--- config.mk ---
export PLATFORM = asap7
export DESIGN_NAME = bcd_gray_arbiter
export DESIGN_NICKNAME = d
export VERILOG_FILES = /design/src/rtl/bcd_gray_arbiter.sv
export SDC_FILE = /design/constraint.sdc
export NUM_CORES = 1
export LEC_CHECK = 0
export CORE_ASPECT_RATIO = 1.75
export CORE_MARGIN = 1.2
export CORE_UTILIZATION = 30
export CORNER = BC
export CTS_CLUSTER_SIZE = 25
export DETAILED_ROUTE_END_ITERATION = 8
export DONT_BUFFER_PORTS = 1
export GPL_TIMING_DRIVEN = 0
export REMOVE_ABC_BUFFERS = 1
export SLEW_MARGIN = 15
export SYNTH_ARGS = -nofsm -noshare
export SYNTH_HDL_FRONTEND = slang
export SYNTH_SLANG_ARGS = --single-unit
--- constraint.sdc ---
# times in ps, capacitances in fF
create_clock -name clk -period 420 [get_ports clk]
set_clock_uncertainty 20 [all_clocks]
set_input_delay 84 -clock clk [delete_from_list [all_inputs] [get_ports clk]]
set_output_delay 84 -clock clk [all_outputs]
set_load 2 [all_outputs]
--- src/rtl/bcd_gray_arbiter.sv ---
// bcd_gray_arbiter: two requesters offer a BCD digit; a round-robin arbiter
// grants one at a time, the digit is converted to Gray code and held on the
// output until the consumer takes it. Per-requester completion counters.
// Optional feature macro: BCD_GRAY_ERR_CHECK_EN (flags digits above 9 on out_err).
//
// Handshake: a requester transfers its digit in a cycle where reqN_valid and
// reqN_ready are both high; the result transfers in a cycle where out_valid
// and out_ready are both high. Ready outputs never depend on a transfer that
// has not happened yet, and out_valid/out_gray/out_id/out_err stay stable
// until the result transfers.
module bcd_gray_arbiter #(
  parameter int CNT_W = 8
) (
  input  logic             clk,
  input  logic             rst_n,
  input  logic             req0_valid,
  input  logic [3:0]       req0_bcd,
  output logic             req0_ready,
  input  logic             req1_valid,
  input  logic [3:0]       req1_bcd,
  output logic             req1_ready,
  output logic             out_valid,
  output logic [3:0]       out_gray,
  output logic             out_id,
  output logic             out_err,
  input  logic             out_ready,
  output logic [CNT_W-1:0] cnt0,
  output logic [CNT_W-1:0] cnt1,
  output logic [1:0]       state_o
);

  typedef enum logic [1:0] {
    S_IDLE    = 2'd0,
    S_CONVERT = 2'd1,
    S_HOLD    = 2'd2
  } state_t;

  state_t           state_q, state_d;
  logic [3:0]       dig_q;
  logic             id_q;
  logic             last_q;    // requester that completed most recently
  logic             valid_q;
  logic [3:0]       gray_q;
  logic             oid_q;
  logic [CNT_W-1:0] cnt0_q, cnt1_q;
  logic             grant_vld;
  logic             grant_id;
  logic             accept;
  logic             done;

  // Arbitration: single requester wins outright, a tie goes to the one not served last
  always_comb begin
    grant_vld = req0_valid | req1_valid;
    grant_id  = 1'b0;
    if (req0_valid && req1_valid) begin
      grant_id = ~last_q;
    end else if (req1_valid) begin
      grant_id = 1'b1;
    end
  end

  // State register
  always_ff @(posedge clk or negedge rst_n) begin
    if (!rst_n) begin
      state_q <= S_IDLE;
    end else begin
      state_q <= state_d;
    end
  end

  // Next-state logic
  always_comb begin
    state_d = state_q;
    case (state_q)
      S_IDLE:    if (grant_vld) state_d = S_CONVERT;
      S_CONVERT: state_d = S_HOLD;
      S_HOLD:    if (out_ready) state_d = S_IDLE;
      default:   state_d = S_IDLE;
    endcase
  end

  // FSM outputs: ready only in IDLE (and never while reset is held), result handshake in HOLD
  always_comb begin
    accept     = (state_q == S_IDLE) && grant_vld && rst_n;
    req0_ready = accept && !grant_id;
    req1_ready = accept && grant_id;
    done       = (state_q == S_HOLD) && out_ready;
  end

  // Datapath: capture on grant, convert in CONVERT, retire and count in HOLD
  always_ff @(posedge clk or negedge rst_n) begin
    if (!rst_n) begin
      dig_q   <= 4'd0;
      id_q    <= 1'b0;
      last_q  <= 1'b1;
      valid_q <= 1'b0;
      gray_q  <= 4'd0;
      oid_q   <= 1'b0;
      cnt0_q  <= '0;
      cnt1_q  <= '0;
    end else begin
      if (accept) begin
        dig_q <= grant_id ? req1_bcd : req0_bcd;
        id_q  <= grant_id;
      end
      if (state_q == S_CONVERT) begin
        gray_q  <= dig_q ^ {1'b0, dig_q[3:1]};
        oid_q   <= id_q;
        valid_q <= 1'b1;
      end
      if (done) begin
        valid_q <= 1'b0;
        last_q  <= oid_q;
        if (oid_q) begin
          cnt1_q <= cnt1_q + CNT_W'(1);
        end else begin
          cnt0_q <= cnt0_q + CNT_W'(1);
        end
      end
    end
  end

`ifdef BCD_GRAY_ERR_CHECK_EN
  logic err_q;

  // Error flag: digit outside 0..9, registered alongside the Gray result
  always_ff @(posedge clk or negedge rst_n) begin
    if (!rst_n) begin
      err_q <= 1'b0;
    end else if (state_q == S_CONVERT) begin
      err_q <= (dig_q > 4'd9);
    end
  end

  assign out_err = err_q;
`else
  assign out_err = 1'b0;
`endif

  assign out_valid = valid_q;
  assign out_gray  = gray_q;
  assign out_id    = oid_q;
  assign cnt0      = cnt0_q;
  assign cnt1      = cnt1_q;
  assign state_o   = state_q;

endmodule

# After elaboration in Yosys (flattened, before gate mapping)
# Index checks and enable logic that the tools add are counted.
# op_classes
add_sub_neg	2
bitwise	4
n_reduce_logical	12
eq_ne	4
mux	8
# ops
operator	n
adder 8 x 1 -> 8 bit, second input constant	2
logical AND 1 bit	6
case mux 2 bit (3 select lines)	1
AND reduction 2 bit	3
two-way mux 1 bit	4
two-way mux 2 bit	2
two-way mux 4 bit	1
inequality test 2 bit, second input constant	2
bitwise XOR 4 x 3 -> 4 bit	1
== test 2 x 1 -> 1 bit, second input constant	1
== test 2 bit, second input constant	1
logical NOT 2 bit	1
NOT 1 bit	2
nonzero test 2 bit	1
logical NOT 1 bit	1
OR 1 bit	1
# totals
word_cells	39
ff_bits	30
input_bits	13
output_inout_bits	27

# Longest topological paths before layout
# Gate-level depths: netlist of the first run.
# logic_depth
depth_word	4
depth_mapped	5
ltp_nobuf	4

# Least setup slack after synthesis of the first run
# Ideal clock, no wire load.
# synth_timing
path_kind	input to output
from	input req0_valid
to	output req1_ready
cell_stages	4
slack_ps	160.4
arrival_ps	155.6
cell_sequence	OA211x2 -> BUFx3 -> NAND2x2 -> NOR2x1
# synth_between
elab_chain_len	4
elab_cells_between_ends	6
classes_between	1 x mux; 1 x bitwise; 4 x reduce/logical
# synth_lines
item	line	rtl
from (decl)	16	input logic req0_valid,
OR 1 bit	53	grant_vld = req0_valid | req1_valid;
logical AND 1 bit (2 in series)	84	accept = (state_q == S_IDLE) && grant_vld && rst_n;
logical AND 1 bit *	86	req1_ready = accept && grant_id;
to (decl)	21	output logic req1_ready,
# Mark *: on every way between the ends. The rest lies on a longest branch, timed or not.

# Final worst setup path of the first run
# layout_timing
from	register state_q[1] (netlist: state_o[1])
to	output req1_ready
# layout_between
elab_chain_len	4
# layout_lines
item	line	rtl
from (decl)	38	state_t state_q, state_d;
from (signal assigned)	67	state_q <= state_d;
logical NOT 2 bit	84	
logical AND 1 bit (2 in series)	84	
logical AND 1 bit	86	
# No other way between the ends.

==> results of run 1 <==
-- report_power, final --
group	leakage [nW]	total (mW)	internal (mW)	switching [mW]
Clock	0.886	0.101	0.0615	0.0392
Sequential	3.55	0.222	0.173	0.0484
Combinational	7.29	0.192	0.0972	0.0945
-- layout by cell type, fill, tap and decap left out, drive strengths merged --
cell type and count:
AND2 4, INV 28, OA21 8, BUF 7, OR2 3, AO22 1
XNOR2 12, TIELO 1, OAI21 5, NAND2 8, OR3 6, OR4 4
AOI21 2, TIEHI 30, OR5 3, DFFASRHQN 30, OA211 5, AND3 2
XOR2 3, AO21 9, NOR2 2
-- layout make-up --
class / count / area, um^2 / share of cell area
Tie cell: 31 / 1.36 / 0.0520
Clock buffer: 7 / 0.977 / 0.0375
Multi-Input combinational cell: 77 / 8.72 / 0.334
Clock inverter: 1 / 0.0729 / 0.00280
Tap cell: 82 / 2.39 / 0.0917
Sequential cell: 30 / 11.4 / 0.436
Inverter: 27 / 1.18 / 0.0453
-- kinds of logic after synthesis --
| group | after synthesis | share of synthesized area |
|---|---|---|
| flops | 30 | 0.525 |
| buf+inv | 31 | 0.0686 |
| compound gates | 30 | 0.145 |
| other cells | 2 | 0.00404 |
| simple gates | 32 | 0.144 |
| xor+xnor | 15 | 0.114 |
-- flip-flops by register name (all words and copies together) (netlist names) --
| name | count |
|---|---|
| cnt0 | 8 |
| cnt1 | 8 |
| dig_q | 4 |
| out_gray | 4 |
| state_o | 2 |
| id_q | 1 |
| last_q | 1 |
| out_id | 1 |
| out_valid | 1 |
-- stage by stage --
step	worst slack, ps	util
after floorplan	167	-
after global placement	149	0.355
after detailed placement	150	0.355
after CTS	104	0.370
after global routing	96.1	0.370
final	106	0.370
-- critical path: stages, from the launching register on --
cell,delay (ps)
DFFASRHQNx1_ASAP7_75t_R,74
OA211x2_ASAP7_75t_R,50
NAND2x2_ASAP7_75t_R,22
NOR2x1_ASAP7_75t_R,21
-- synth_stat cells --
cell type	instances	area, um^2
NAND2x1_ASAP7_75t_R	7	0.612
BUFx2_ASAP7_75t_R	3	0.219
OR3x4_ASAP7_75t_R	1	0.131
XNOR2x2_ASAP7_75t_R	8	1.28
XOR2x2_ASAP7_75t_R	3	0.481
INVx1_ASAP7_75t_R	27	1.18
DFFASRHQNx1_ASAP7_75t_R	30	11.4
OAI21x1_ASAP7_75t_R	5	0.583
OR4x2_ASAP7_75t_R	2	0.233
OR2x4_ASAP7_75t_R	1	0.117
OR4x1_ASAP7_75t_R	2	0.204
XNOR2x1_ASAP7_75t_R	4	0.700
TIEHIx1_ASAP7_75t_R	1	0.0437
OR5x2_ASAP7_75t_R	1	0.131
AO22x1_ASAP7_75t_R	1	0.131
AND3x1_ASAP7_75t_R	2	0.175
OR2x2_ASAP7_75t_R	2	0.175
NAND2x2_ASAP7_75t_R	1	0.146
OA211x2_ASAP7_75t_R	5	0.583
NOR2x1_ASAP7_75t_R	2	0.175
OA21x2_ASAP7_75t_R	8	0.816
OR3x1_ASAP7_75t_R	5	0.437
OR5x1_ASAP7_75t_R	2	0.233
TIELOx1_ASAP7_75t_R	1	0.0437
AOI21x1_ASAP7_75t_R	2	0.233
AND2x2_ASAP7_75t_R	4	0.350
AO21x1_ASAP7_75t_R	9	0.787
BUFx3_ASAP7_75t_R	1	0.0875
-- path summary, 6_finish.rpt --
path                             startpoint     endpoint  slack (ps)
worst max register to register   state_o[0]      cnt1[7]         204
worst min-delay path                  rst_n  out_gray[0]           4
max in group asynchronous             rst_n       last_q         352
min in group clk                out_gray[3]  out_gray[3]          19
worst min register to register  out_gray[3]  out_gray[3]          19
worst max-delay path             state_o[1]   req1_ready         106
-- metal layers --
metal | wire length, um | vias up | track usage | part of all wire
M1 | - | 473 | - | -
M2 | 124 | 692 | 0.0741 | 0.32
M3 | 190 | 75 | 0.0907 | 0.50
M4 | 38 | 26 | 0.0223 | 0.099
M5 | 30 | 0 | 0.0243 | 0.078
M6 | 0 | 0 | 0 | 0
M7 | 0 | - | 0 | 0
==> report_table.html, run 1 <==
<table>
<tr><th>Metric</th><th>Value</th></tr>
<tr><th colspan="2">Status</th></tr>
<tr><td>Run status</td><td>finished, final reports clean</td></tr>
<tr><th colspan="2">Yosys</th></tr>
<tr><td>Number of library cell types mapped by synthesis</td><td>28</td></tr>
<tr><td>Yosys warning count</td><td>1</td></tr>
<tr><td>Mean post-synth cell area</td><td>0.155 um^2</td></tr>
<tr><td>Syn Std Cell Area</td><td>21.7 um^2</td></tr>
<tr><td>Number of flip-flops and latches in the synthesized netlist</td><td>30</td></tr>
<tr><td>Fraction of the yosys area taken by sequential cells</td><td>0.525</td></tr>
<tr><td>Post-synthesis instance total</td><td>140</td></tr>
<tr><th colspan="2">Clock network</th></tr>
<tr><td>Deepest clock path buffer count</td><td>2</td></tr>
<tr><td>Number of buffers added by the clock tree synthesis step</td><td>5</td></tr>
<tr><td>Clock tree from TritonCTS</td><td>built</td></tr>
<tr><td>Clock transition time at the flip-flop clock pins of the worst setup and hold paths</td><td>15 ps</td></tr>
<tr><td>Hold-fix buffers, CTS</td><td>0</td></tr>
<tr><td>Buffer count from post-CTS setup fixing</td><td>0</td></tr>
<tr><td>Clock latency of the later-clocked register in the worst-skew pair</td><td>41 ps</td></tr>
<tr><td>Number of sinks on the clock net</td><td>30</td></tr>
<tr><td>Root buffer selected by CTS</td><td>BUFx4_ASAP7_75t_R</td></tr>
<tr><td>Post-cts resize count</td><td>0</td></tr>
<tr><td>Clock H-tree levels</td><td>2</td></tr>
<tr><th colspan="2">Floorplanning</th></tr>
<tr><td>Die Span X</td><td>8.82 um</td></tr>
<tr><td>Core area</td><td>70.5 um^2</td></tr>
<tr><td>DIE AREA</td><td>120 um^2</td></tr>
<tr><td>Top-level I/O count</td><td>40</td></tr>
<tr><td>Cell Rows</td><td>41</td></tr>
<tr><td>Y dimension of the die</td><td>13.6 um</td></tr>
<tr><td>Starting utilization of the core area</td><td>0.307</td></tr>
<tr><th colspan="2">Route</th></tr>
<tr><td>Starting DRT DRC Count</td><td>42</td></tr>
<tr><td>Post-Route WL</td><td>383 um</td></tr>
<tr><td>Count of unresolved DRC violations after routing</td><td>0</td></tr>
<tr><td>Count of antenna-violating nets left after detailed routing</td><td>0</td></tr>
<tr><td>Routed via count divided by cell count</td><td>4.96</td></tr>
<tr><td>DR vias</td><td>1266</td></tr>
<tr><td>Wire per inst</td><td>1.50 um</td></tr>
<tr><td>Pre-antenna DRT Iters</td><td>2</td></tr>
<tr><th colspan="2">STA</th></tr>
<tr><td>Final count of negative-setup-slack endpoints</td><td>0</td></tr>
<tr><td>Worst Tran Pin Value</td><td>79.3 ps</td></tr>
<tr><td>Post-route minimum period</td><td>314 ps</td></tr>
<tr><td>RSZ-0062 raised after global routing</td><td>no</td></tr>
<tr><td>Maximum clock frequency</td><td>3190 MHz</td></tr>
<tr><td>WHS</td><td>4.17 ps</td></tr>
<tr><td>Final Hold Vio Count</td><td>0</td></tr>
<tr><td>Rel. slew slack</td><td>0.752</td></tr>
<tr><td>Number of max-slew violations in the final report</td><td>0</td></tr>
<tr><td>Sum of negative setup slack</td><td>0 ps</td></tr>
<tr><td>Period Utilization, post-route</td><td>0.747</td></tr>
<tr><th colspan="2">Setup path</th></tr>
<tr><td>Depth of the worst register-to-register path</td><td>4</td></tr>
<tr><td>Arr. time, crit path</td><td>210 ps</td></tr>
<tr><td>Maximum fanout count along the critical path</td><td>15</td></tr>
<tr><td>CP Capture Type</td><td>output port</td></tr>
<tr><td>CP Data Required Time</td><td>316 ps</td></tr>
<tr><td>Crit Path Class</td><td>reg -&gt; out</td></tr>
<tr><td>Category of the worst setup path launch point</td><td>flip-flop</td></tr>
<tr><th colspan="2">Pwr</th></tr>
<tr><td>Worst VDD drop</td><td>0.00272 V</td></tr>
<tr><td>Overall power of the completed layout</td><td>0.514 mW</td></tr>
<tr><td>Power per unit of standard cell area</td><td>19700 mW/mm^2</td></tr>
<tr><td>Leak</td><td>11.7 nW</td></tr>
<tr><th colspan="2">Global route</th></tr>
<tr><td>Global-route wire length before repair</td><td>628 um</td></tr>
<tr><td>Largest net degree at the start of global routing</td><td>33</td></tr>
<tr><td>Gr ovfl total</td><td>0</td></tr>
<tr><td>GRT Total Usage</td><td>0.0431</td></tr>
<tr><td>Vias in the first global route</td><td>1246</td></tr>
<tr><th colspan="2">Placed design</th></tr>
<tr><td>Cell area after placement</td><td>25.0 um^2</td></tr>
<tr><td>Half-perimeter wire length after placement</td><td>302 um</td></tr>
<tr><td>Port bufs</td><td>0</td></tr>
<tr><td>Placed Cells</td><td>247</td></tr>
<tr><td>Final estimated routing congestion in global placement</td><td>0.474</td></tr>
<tr><th colspan="2">Hold path</th></tr>
<tr><td>Worst min path class</td><td>in -&gt; async</td></tr>
<tr><th colspan="2">Final layout</th></tr>
<tr><td>Fin cells</td><td>255</td></tr>
<tr><td>Layout cell share with drive strength beyond 1</td><td>0.254</td></tr>
<tr><td>Design area</td><td>26.1 um^2</td></tr>
<tr><td>Number of fill cells</td><td>395</td></tr>
<tr><td>Antenna diode count</td><td>0</td></tr>
<tr><td>Signed area change from the synthesized netlist to the final layout</td><td>20.3%</td></tr>
<tr><td>Layout Nets</td><td>185</td></tr>
<tr><th colspan="2">Job</th></tr>
<tr><td>Maximum Capacitance Violations</td><td>0</td></tr>
</table>
Note: power is estimated with default switching activity, not from simulation.
==> inputs of run 2 (changes only) <==
==> constraint.sdc (replaced) <==
# times in ps, capacitances in fF
create_clock -name clk -period 280 [get_ports clk]
set_clock_uncertainty 20 [all_clocks]
set_input_delay 56 -clock clk [delete_from_list [all_inputs] [get_ports clk]]
set_output_delay 56 -clock clk [all_outputs]
set_load 2 [all_outputs]
==> report_table.html, run 2 (same netlist as run 1, synthesis figures left out) <==
<table>
<tr><th>Metric</th><th>Value</th></tr>
<tr><th colspan="2">Status</th></tr>
<tr><td>Run status</td><td>finished, final reports clean</td></tr>
<tr><th colspan="2">Global route</th></tr>
<tr><td>Gr ovfl total</td><td>0</td></tr>
<tr><td>Global-route wire length before repair</td><td>645 um</td></tr>
<tr><td>Largest net degree at the start of global routing</td><td>31</td></tr>
<tr><td>GRT Total Usage</td><td>0.0445</td></tr>
<tr><td>Vias in the first global route</td><td>1268</td></tr>
<tr><th colspan="2">Final layout</th></tr>
<tr><td>Design area</td><td>26.3 um^2</td></tr>
<tr><td>Layout Nets</td><td>188</td></tr>
<tr><td>Layout cell share with drive strength beyond 1</td><td>0.267</td></tr>
<tr><td>Signed area change from the synthesized netlist to the final layout</td><td>21.4%</td></tr>
<tr><td>Antenna diode count</td><td>0</td></tr>
<tr><td>Most frequent cells in the layout</td><td>DFFASRHQNx1_ASAP7_75t_R (30), TIEHIx1_ASAP7_75t_R (30), INVx1_ASAP7_75t_R (27)</td></tr>
<tr><th colspan="2">STA</th></tr>
<tr><td>Post-route minimum period</td><td>238 ps</td></tr>
<tr><td>Final count of negative-setup-slack endpoints</td><td>0</td></tr>
<tr><td>RSZ-0062 raised after global routing</td><td>no</td></tr>
<tr><td>Number of max-slew violations in the final report</td><td>0</td></tr>
<tr><td>Worst Tran Pin Value</td><td>105 ps</td></tr>
<tr><td>Period Utilization, post-route</td><td>0.851</td></tr>
<tr><td>Final Hold Vio Count</td><td>0</td></tr>
<tr><td>Rel. slew slack</td><td>0.673</td></tr>
<tr><td>Sum of negative setup slack</td><td>0 ps</td></tr>
<tr><td>Maximum clock frequency</td><td>4200 MHz</td></tr>
<tr><th colspan="2">Hold path</th></tr>
<tr><td>Worst min path class</td><td>in -&gt; reg</td></tr>
<tr><td>Worst min-delay path startpoint</td><td>req1_valid</td></tr>
<tr><th colspan="2">Floorplanning</th></tr>
<tr><td>Die Span X</td><td>8.82 um</td></tr>
<tr><td>Top-level I/O count</td><td>40</td></tr>
<tr><td>Cell Rows</td><td>41</td></tr>
<tr><td>Y dimension of the die</td><td>13.6 um</td></tr>
<tr><td>DIE AREA</td><td>120 um^2</td></tr>
<tr><td>Starting utilization of the core area</td><td>0.307</td></tr>
<tr><td>Core area</td><td>70.5 um^2</td></tr>
<tr><th colspan="2">Route</th></tr>
<tr><td>Pre-antenna DRT Iters</td><td>2</td></tr>
<tr><td>DR vias</td><td>1284</td></tr>
<tr><td>Wire per inst</td><td>1.53 um</td></tr>
<tr><td>Starting DRT DRC Count</td><td>45</td></tr>
<tr><td>Count of unresolved DRC violations after routing</td><td>0</td></tr>
<tr><td>Count of antenna-violating nets left after detailed routing</td><td>0</td></tr>
<tr><td>Routed via count divided by cell count</td><td>4.98</td></tr>
<tr><td>Post-Route WL</td><td>396 um</td></tr>
<tr><th colspan="2">Pwr</th></tr>
<tr><td>Power per unit of standard cell area</td><td>29600 mW/mm^2</td></tr>
<tr><td>Worst VDD drop</td><td>0.00417 V</td></tr>
<tr><td>Relative contribution of sequential cells to total power</td><td>0.416</td></tr>
<tr><td>Internal Power</td><td>0.502 mW</td></tr>
<tr><td>Relative contribution of combinational cells to total power</td><td>0.391</td></tr>
<tr><td>Leak</td><td>11.9 nW</td></tr>
<tr><td>Net switching fraction of the power</td><td>0.356</td></tr>
<tr><td>Net Sw Power</td><td>0.278 mW</td></tr>
<tr><td>Clk pwr share</td><td>0.194</td></tr>
<tr><th colspan="2">Clock network</th></tr>
<tr><td>Clock H-tree levels</td><td>2</td></tr>
<tr><td>Clock latency of the later-clocked register in the worst-skew pair</td><td>41 ps</td></tr>
<tr><td>Clock transition time at the flip-flop clock pins of the worst setup and hold paths</td><td>15 ps</td></tr>
<tr><td>Clock tree from TritonCTS</td><td>built</td></tr>
<tr><td>Root buffer selected by CTS</td><td>BUFx4_ASAP7_75t_R</td></tr>
<tr><td>Deepest clock path buffer count</td><td>2</td></tr>
<tr><td>Number of sinks on the clock net</td><td>30</td></tr>
<tr><td>Number of buffers added by the clock tree synthesis step</td><td>5</td></tr>
<tr><th colspan="2">Setup path</th></tr>
<tr><td>Crit path max-delay cell type</td><td>DFFASRHQNx1_ASAP7_75t_R</td></tr>
<tr><td>CP Cell Sequence</td><td>OA211x2, NAND2x2, NOR2x1</td></tr>
<tr><td>Crit Path Class</td><td>reg -&gt; out</td></tr>
<tr><td>CP Capture Type</td><td>output port</td></tr>
<tr><td>Arr. time, crit path</td><td>162 ps</td></tr>
<tr><td>Largest stage delay on the critical path</td><td>44 ps</td></tr>
<tr><td>Maximum fanout count along the critical path</td><td>10</td></tr>
<tr><td>Crit path launch</td><td>state_o[1]</td></tr>
<tr><td>Category of the worst setup path launch point</td><td>flip-flop</td></tr>
<tr><td>Critical R2R Launch</td><td>state_o[0]</td></tr>
<tr><td>CP Data Required Time</td><td>204 ps</td></tr>
<tr><th colspan="2">Placed design</th></tr>
<tr><td>Half-perimeter wire length after placement</td><td>302 um</td></tr>
<tr><td>Final estimated routing congestion in global placement</td><td>0.474</td></tr>
<tr><td>Cell area after placement</td><td>25.0 um^2</td></tr>
<tr><td>Port bufs</td><td>0</td></tr>
<tr><th colspan="2">Job</th></tr>
<tr><td>Maximum Capacitance Violations</td><td>0</td></tr>
</table>
==> run 2: cell count changes in the layout (fill, tap and decap cells not counted) <==
cell / before / now
BUFx2_ASAP7_75t_R: 0 / 2
BUFx3_ASAP7_75t_R: 0 / 1
==> run 2: layer usage <==
layer / vias to the layer above / track usage / routed length [um]
M5: 0 / 0.0251 / 31
M6: 0 / 0 / 0
M3: 61 / 0.0941 / 199
M2: 718 / 0.0778 / 131
M4: 26 / 0.0212 / 34
M7: - / 0 / 0
M1: 479 / - / -
==> run 2: layout make-up <==
| class | instances | area [um^2] |
|---|---|---|
| tie | 31 | 1.36 |
| multi-input combinational | 77 | 8.72 |
| clock buffer | 7 | 0.977 |
| inverter | 27 | 1.18 |
| fill | 396 | 44.2 |
| sequential | 30 | 11.4 |
| tap | 82 | 2.39 |
| timing repair buffer | 3 | 0.233 |
| clock inverter | 1 | 0.0729 |
==> run 2: metrics by stage <==
step / util / setup WS [ps] / cells / hold slack [ps] / power (mW)
floorplan: - / 55.1 / 165 / 10.2 / 0.598
global placement: 0.355 / 37.4 / 247 / 19.4 / 0.627
detailed placement: 0.355 / 37.8 / 247 / 19.6 / 0.630
CTS: 0.373 / 39.3 / 258 / 6.42 / 0.789
global route: 0.373 / 33.7 / 258 / 4.77 / 0.812
finish: 0.373 / 41.8 / 258 / 7.29 / 0.779
==> run 2: what timing repair did <==
action | CTS | global route
gates resized for setup | 0 | 0
hold endpoints to repair | 31 | 0
setup buffers | 1 | 0
hold buffers | 2 | 0
setup endpoints to repair | 1 | 0
==> run 2: worst max-delay path, delay by kind of cell (launching register included) <==
| family | cells | cell delay (ps) |
|---|---|---|
| AND/OR/NAND/NOR | 2 | 42 |
| flip-flops | 1 | 44 |
| AO/OA/AOI/OAI | 1 | 35 |
==> run 2: path summary, 6_finish.rpt <==
check / to / slack (ps) / depth (start not counted)
min in group asynchronous: out_gray[0] / 8 / 1
worst min-delay path: state_o[0] / 7 / 1
worst max register to register: cnt1[7] / 63 / 4
worst min register to register: out_gray[3] / 20 / 1
worst max-delay path: req1_ready / 42 / 3
max in group asynchronous: last_q / 184 / 1
==> run 2: power by group through the flow <==
stage               clock network [mW]  registers [mW]  logic [mW]
finish                           0.151           0.324       0.304
global route                     0.160           0.331       0.321
CTS                              0.154           0.325       0.309
detailed placement                   0           0.339       0.292
global placement                     0           0.337       0.290
floorplan                            0           0.328       0.270
==> inputs of run 3 (changes only) <==
--- a/config.mk
+++ b/config.mk
@@ -6,7 +6,6 @@
 export NUM_CORES = 1
 export LEC_CHECK = 0
 export CORE_ASPECT_RATIO = 1.75
-export CORE_MARGIN = 1.2
 export CORE_UTILIZATION = 30
 export CORNER = BC
 export CTS_CLUSTER_SIZE = 25
==> report_table.html, run 3 (same netlist as run 1, synthesis figures left out) <==
<table>
<tr><th>Metric</th><th>Value</th></tr>
<tr><th colspan="2">Final layout</th></tr>
<tr><td>Design area</td><td>26.2 um^2</td></tr>
<tr><td>Most frequent cells in the layout</td><td>DFFASRHQNx1_ASAP7_75t_R (30), TIEHIx1_ASAP7_75t_R (30), INVx1_ASAP7_75t_R (27)</td></tr>
<tr><td>Final Util</td><td>0.372</td></tr>
<tr><td>Multi-input gate area in the final layout</td><td>8.72 um^2</td></tr>
<tr><td>Signed area change from the synthesized netlist to the final layout</td><td>21.1%</td></tr>
<tr><td>Layout Nets</td><td>188</td></tr>
<tr><td>Layout cell share with drive strength beyond 1</td><td>0.267</td></tr>
<tr><td>Fin cells</td><td>258</td></tr>
<tr><td>Number of fill cells</td><td>370</td></tr>
<tr><td>Antenna diode count</td><td>0</td></tr>
<tr><td>Storage element area</td><td>11.4 um^2</td></tr>
<tr><th colspan="2">Pwr</th></tr>
<tr><td>Overall power of the completed layout</td><td>0.770 mW</td></tr>
<tr><td>Power per unit of standard cell area</td><td>29300 mW/mm^2</td></tr>
<tr><td>Net Sw Power</td><td>0.273 mW</td></tr>
<tr><td>Leak</td><td>11.8 nW</td></tr>
<tr><td>Internal Power</td><td>0.496 mW</td></tr>
<tr><td>Relative contribution of sequential cells to total power</td><td>0.421</td></tr>
<tr><td>Worst VDD drop</td><td>0.00507 V</td></tr>
<tr><td>Relative contribution of combinational cells to total power</td><td>0.395</td></tr>
<tr><td>Clk pwr share</td><td>0.184</td></tr>
<tr><td>Net switching fraction of the power</td><td>0.355</td></tr>
<tr><th colspan="2">Floorplanning</th></tr>
<tr><td>Top-level I/O count</td><td>40</td></tr>
<tr><td>Cell Rows</td><td>41</td></tr>
<tr><td>DIE AREA</td><td>112 um^2</td></tr>
<tr><td>Y dimension of the die</td><td>13.2 um</td></tr>
<tr><td>Die Span X</td><td>8.42 um</td></tr>
<tr><td>Core area</td><td>70.5 um^2</td></tr>
<tr><td>Starting utilization of the core area</td><td>0.307</td></tr>
<tr><th colspan="2">Route</th></tr>
<tr><td>Pre-antenna DRT Iters</td><td>2</td></tr>
<tr><td>Starting DRT DRC Count</td><td>7</td></tr>
<tr><td>Wire per inst</td><td>1.49 um</td></tr>
<tr><td>M4 wire length</td><td>38 um</td></tr>
<tr><td>Count of unresolved DRC violations after routing</td><td>0</td></tr>
<tr><td>M2 layer wirelength in the final routing</td><td>116 um</td></tr>
<tr><td>Post-Route WL</td><td>385 um</td></tr>
<tr><td>Routed via count divided by cell count</td><td>5.05</td></tr>
<tr><td>DR vias</td><td>1304</td></tr>
<tr><td>Wire length on M3</td><td>200 um</td></tr>
<tr><td>Uppermost metal layer occupied by signal nets</td><td>M5</td></tr>
<tr><td>Count of antenna-violating nets left after detailed routing</td><td>0</td></tr>
<tr><th colspan="2">STA</th></tr>
<tr><td>Worst Tran Pin Value</td><td>101 ps</td></tr>
<tr><td>Number of max-slew violations in the final report</td><td>0</td></tr>
<tr><td>Final Hold Vio Count</td><td>0</td></tr>
<tr><td>Post-route minimum period</td><td>236 ps</td></tr>
<tr><td>RSZ-0062 raised after global routing</td><td>no</td></tr>
<tr><td>WHS</td><td>7.35 ps</td></tr>
<tr><td>Period Utilization, post-route</td><td>0.844</td></tr>
<tr><td>Sum of negative setup slack</td><td>0 ps</td></tr>
<tr><td>Rel. slew slack</td><td>0.685</td></tr>
<tr><td>Maximum clock frequency</td><td>4230 MHz</td></tr>
<tr><td>Worst Setup Slack, final</td><td>43.6 ps</td></tr>
<tr><td>Final count of negative-setup-slack endpoints</td><td>0</td></tr>
<tr><th colspan="2">Clock network</th></tr>
<tr><td>Deepest clock path buffer count</td><td>2</td></tr>
<tr><td>Number of buffers added by the clock tree synthesis step</td><td>5</td></tr>
<tr><td>Clock latency of the later-clocked register in the worst-skew pair</td><td>40 ps</td></tr>
<tr><td>Clock tree from TritonCTS</td><td>built</td></tr>
<tr><td>Root buffer selected by CTS</td><td>BUFx4_ASAP7_75t_R</td></tr>
<tr><td>Clock transition time at the flip-flop clock pins of the worst setup and hold paths</td><td>14 ps</td></tr>
<tr><td>Post-cts resize count</td><td>0</td></tr>
<tr><td>Number of sinks on the clock net</td><td>30</td></tr>
<tr><td>Clock H-tree levels</td><td>2</td></tr>
<tr><th colspan="2">Setup path</th></tr>
<tr><td>CP Capture Type</td><td>output port</td></tr>
<tr><td>CP Data Required Time</td><td>204 ps</td></tr>
<tr><td>Largest stage delay on the critical path</td><td>44 ps</td></tr>
<tr><td>Category of cells accounting for the largest share of critical-path delay</td><td>flip-flops</td></tr>
<tr><td>Buffer and inverter count on the worst path</td><td>0</td></tr>
<tr><td>Category of the worst setup path launch point</td><td>flip-flop</td></tr>
<tr><td>Crit Path Class</td><td>reg -&gt; out</td></tr>
<tr><td>Maximum fanout count along the critical path</td><td>10</td></tr>
<tr><td>Arr. time, crit path</td><td>160 ps</td></tr>
<tr><td>CP Cell Sequence</td><td>OA211x2, NAND2x2, NOR2x1</td></tr>
<tr><td>Crit path max-delay cell type</td><td>DFFASRHQNx1_ASAP7_75t_R</td></tr>
<tr><th colspan="2">Hold path</th></tr>
<tr><td>Worst min path class</td><td>in -&gt; reg</td></tr>
<tr><th colspan="2">Global route</th></tr>
<tr><td>Largest net degree at the start of global routing</td><td>31</td></tr>
<tr><td>Global-route wire length before repair</td><td>614 um</td></tr>
<tr><td>Vias in the first global route</td><td>1194</td></tr>
<tr><td>GRT Total Usage</td><td>0.0466</td></tr>
<tr><td>Gr ovfl total</td><td>0</td></tr>
<tr><th colspan="2">Placed design</th></tr>
<tr><td>Half-perimeter wire length after placement</td><td>291 um</td></tr>
<tr><td>Port bufs</td><td>0</td></tr>
<tr><td>Placed Cells</td><td>247</td></tr>
<tr><td>Cell area after placement</td><td>25.0 um^2</td></tr>
<tr><td>Worst setup timing slack at the placement stage</td><td>37.9 ps</td></tr>
<tr><td>Final estimated routing congestion in global placement</td><td>0.488</td></tr>
<tr><th colspan="2">Job</th></tr>
<tr><td>Maximum Capacitance Violations</td><td>0</td></tr>
<tr><th colspan="2">Status</th></tr>
<tr><td>Run status</td><td>finished, final reports clean</td></tr>
</table>
run 3: what timing repair did:
item / CTS / global route
hold buffers: 2 / 0
endpoints found under the hold margin: 31 / 0
setup buffers: 1 / 0
endpoints found under the setup margin: 1 / 0
run 3: layer usage:
| metal | vias to the layer above | GRT usage |
|---|---|---|
| M7 | - | 0 |
| M6 | 0 | 0 |
| M5 | 0 | 0.0302 |
| M4 | 28 | 0.0256 |
| M3 | 66 | 0.0943 |
| M2 | 731 | 0.0800 |
| M1 | 479 | - |
run 3: path summary, 6_finish.rpt:
| kind | startpoint | endpoint | slack [ps] | cells past startpoint |
|---|---|---|---|---|
| max in group asynchronous | rst_n | last_q | 187 | 1 |
| min in group asynchronous | rst_n | cnt1[3] | 11 | 1 |
| max reg2reg | state_o[0] | cnt1[7] | 64 | 4 |
| min | req1_valid | state_o[0] | 7 | 1 |
| max | state_o[1] | req1_ready | 44 | 3 |
| min reg2reg | out_gray[3] | out_gray[3] | 20 | 1 |
run 3: power groups by stage:
stage	Sequential, mW	Combinational [mW]	Clock [mW]
global route	0.330	0.321	0.151
detailed placement	0.339	0.290	0
global placement	0.337	0.289	0
CTS	0.325	0.308	0.146
floorplan	0.328	0.270	0
finish	0.324	0.304	0.142
run 3: cell type report:
| class | instances | area share |
|---|---|---|
| clock buffers | 8 | 0.0378 |
| tie cells | 31 | 0.0517 |
| inverters | 27 | 0.0450 |
| flip-flops and latches | 30 | 0.433 |
| well taps | 82 | 0.0911 |
| multi-input cells | 77 | 0.332 |
| repair buffers | 3 | 0.00889 |
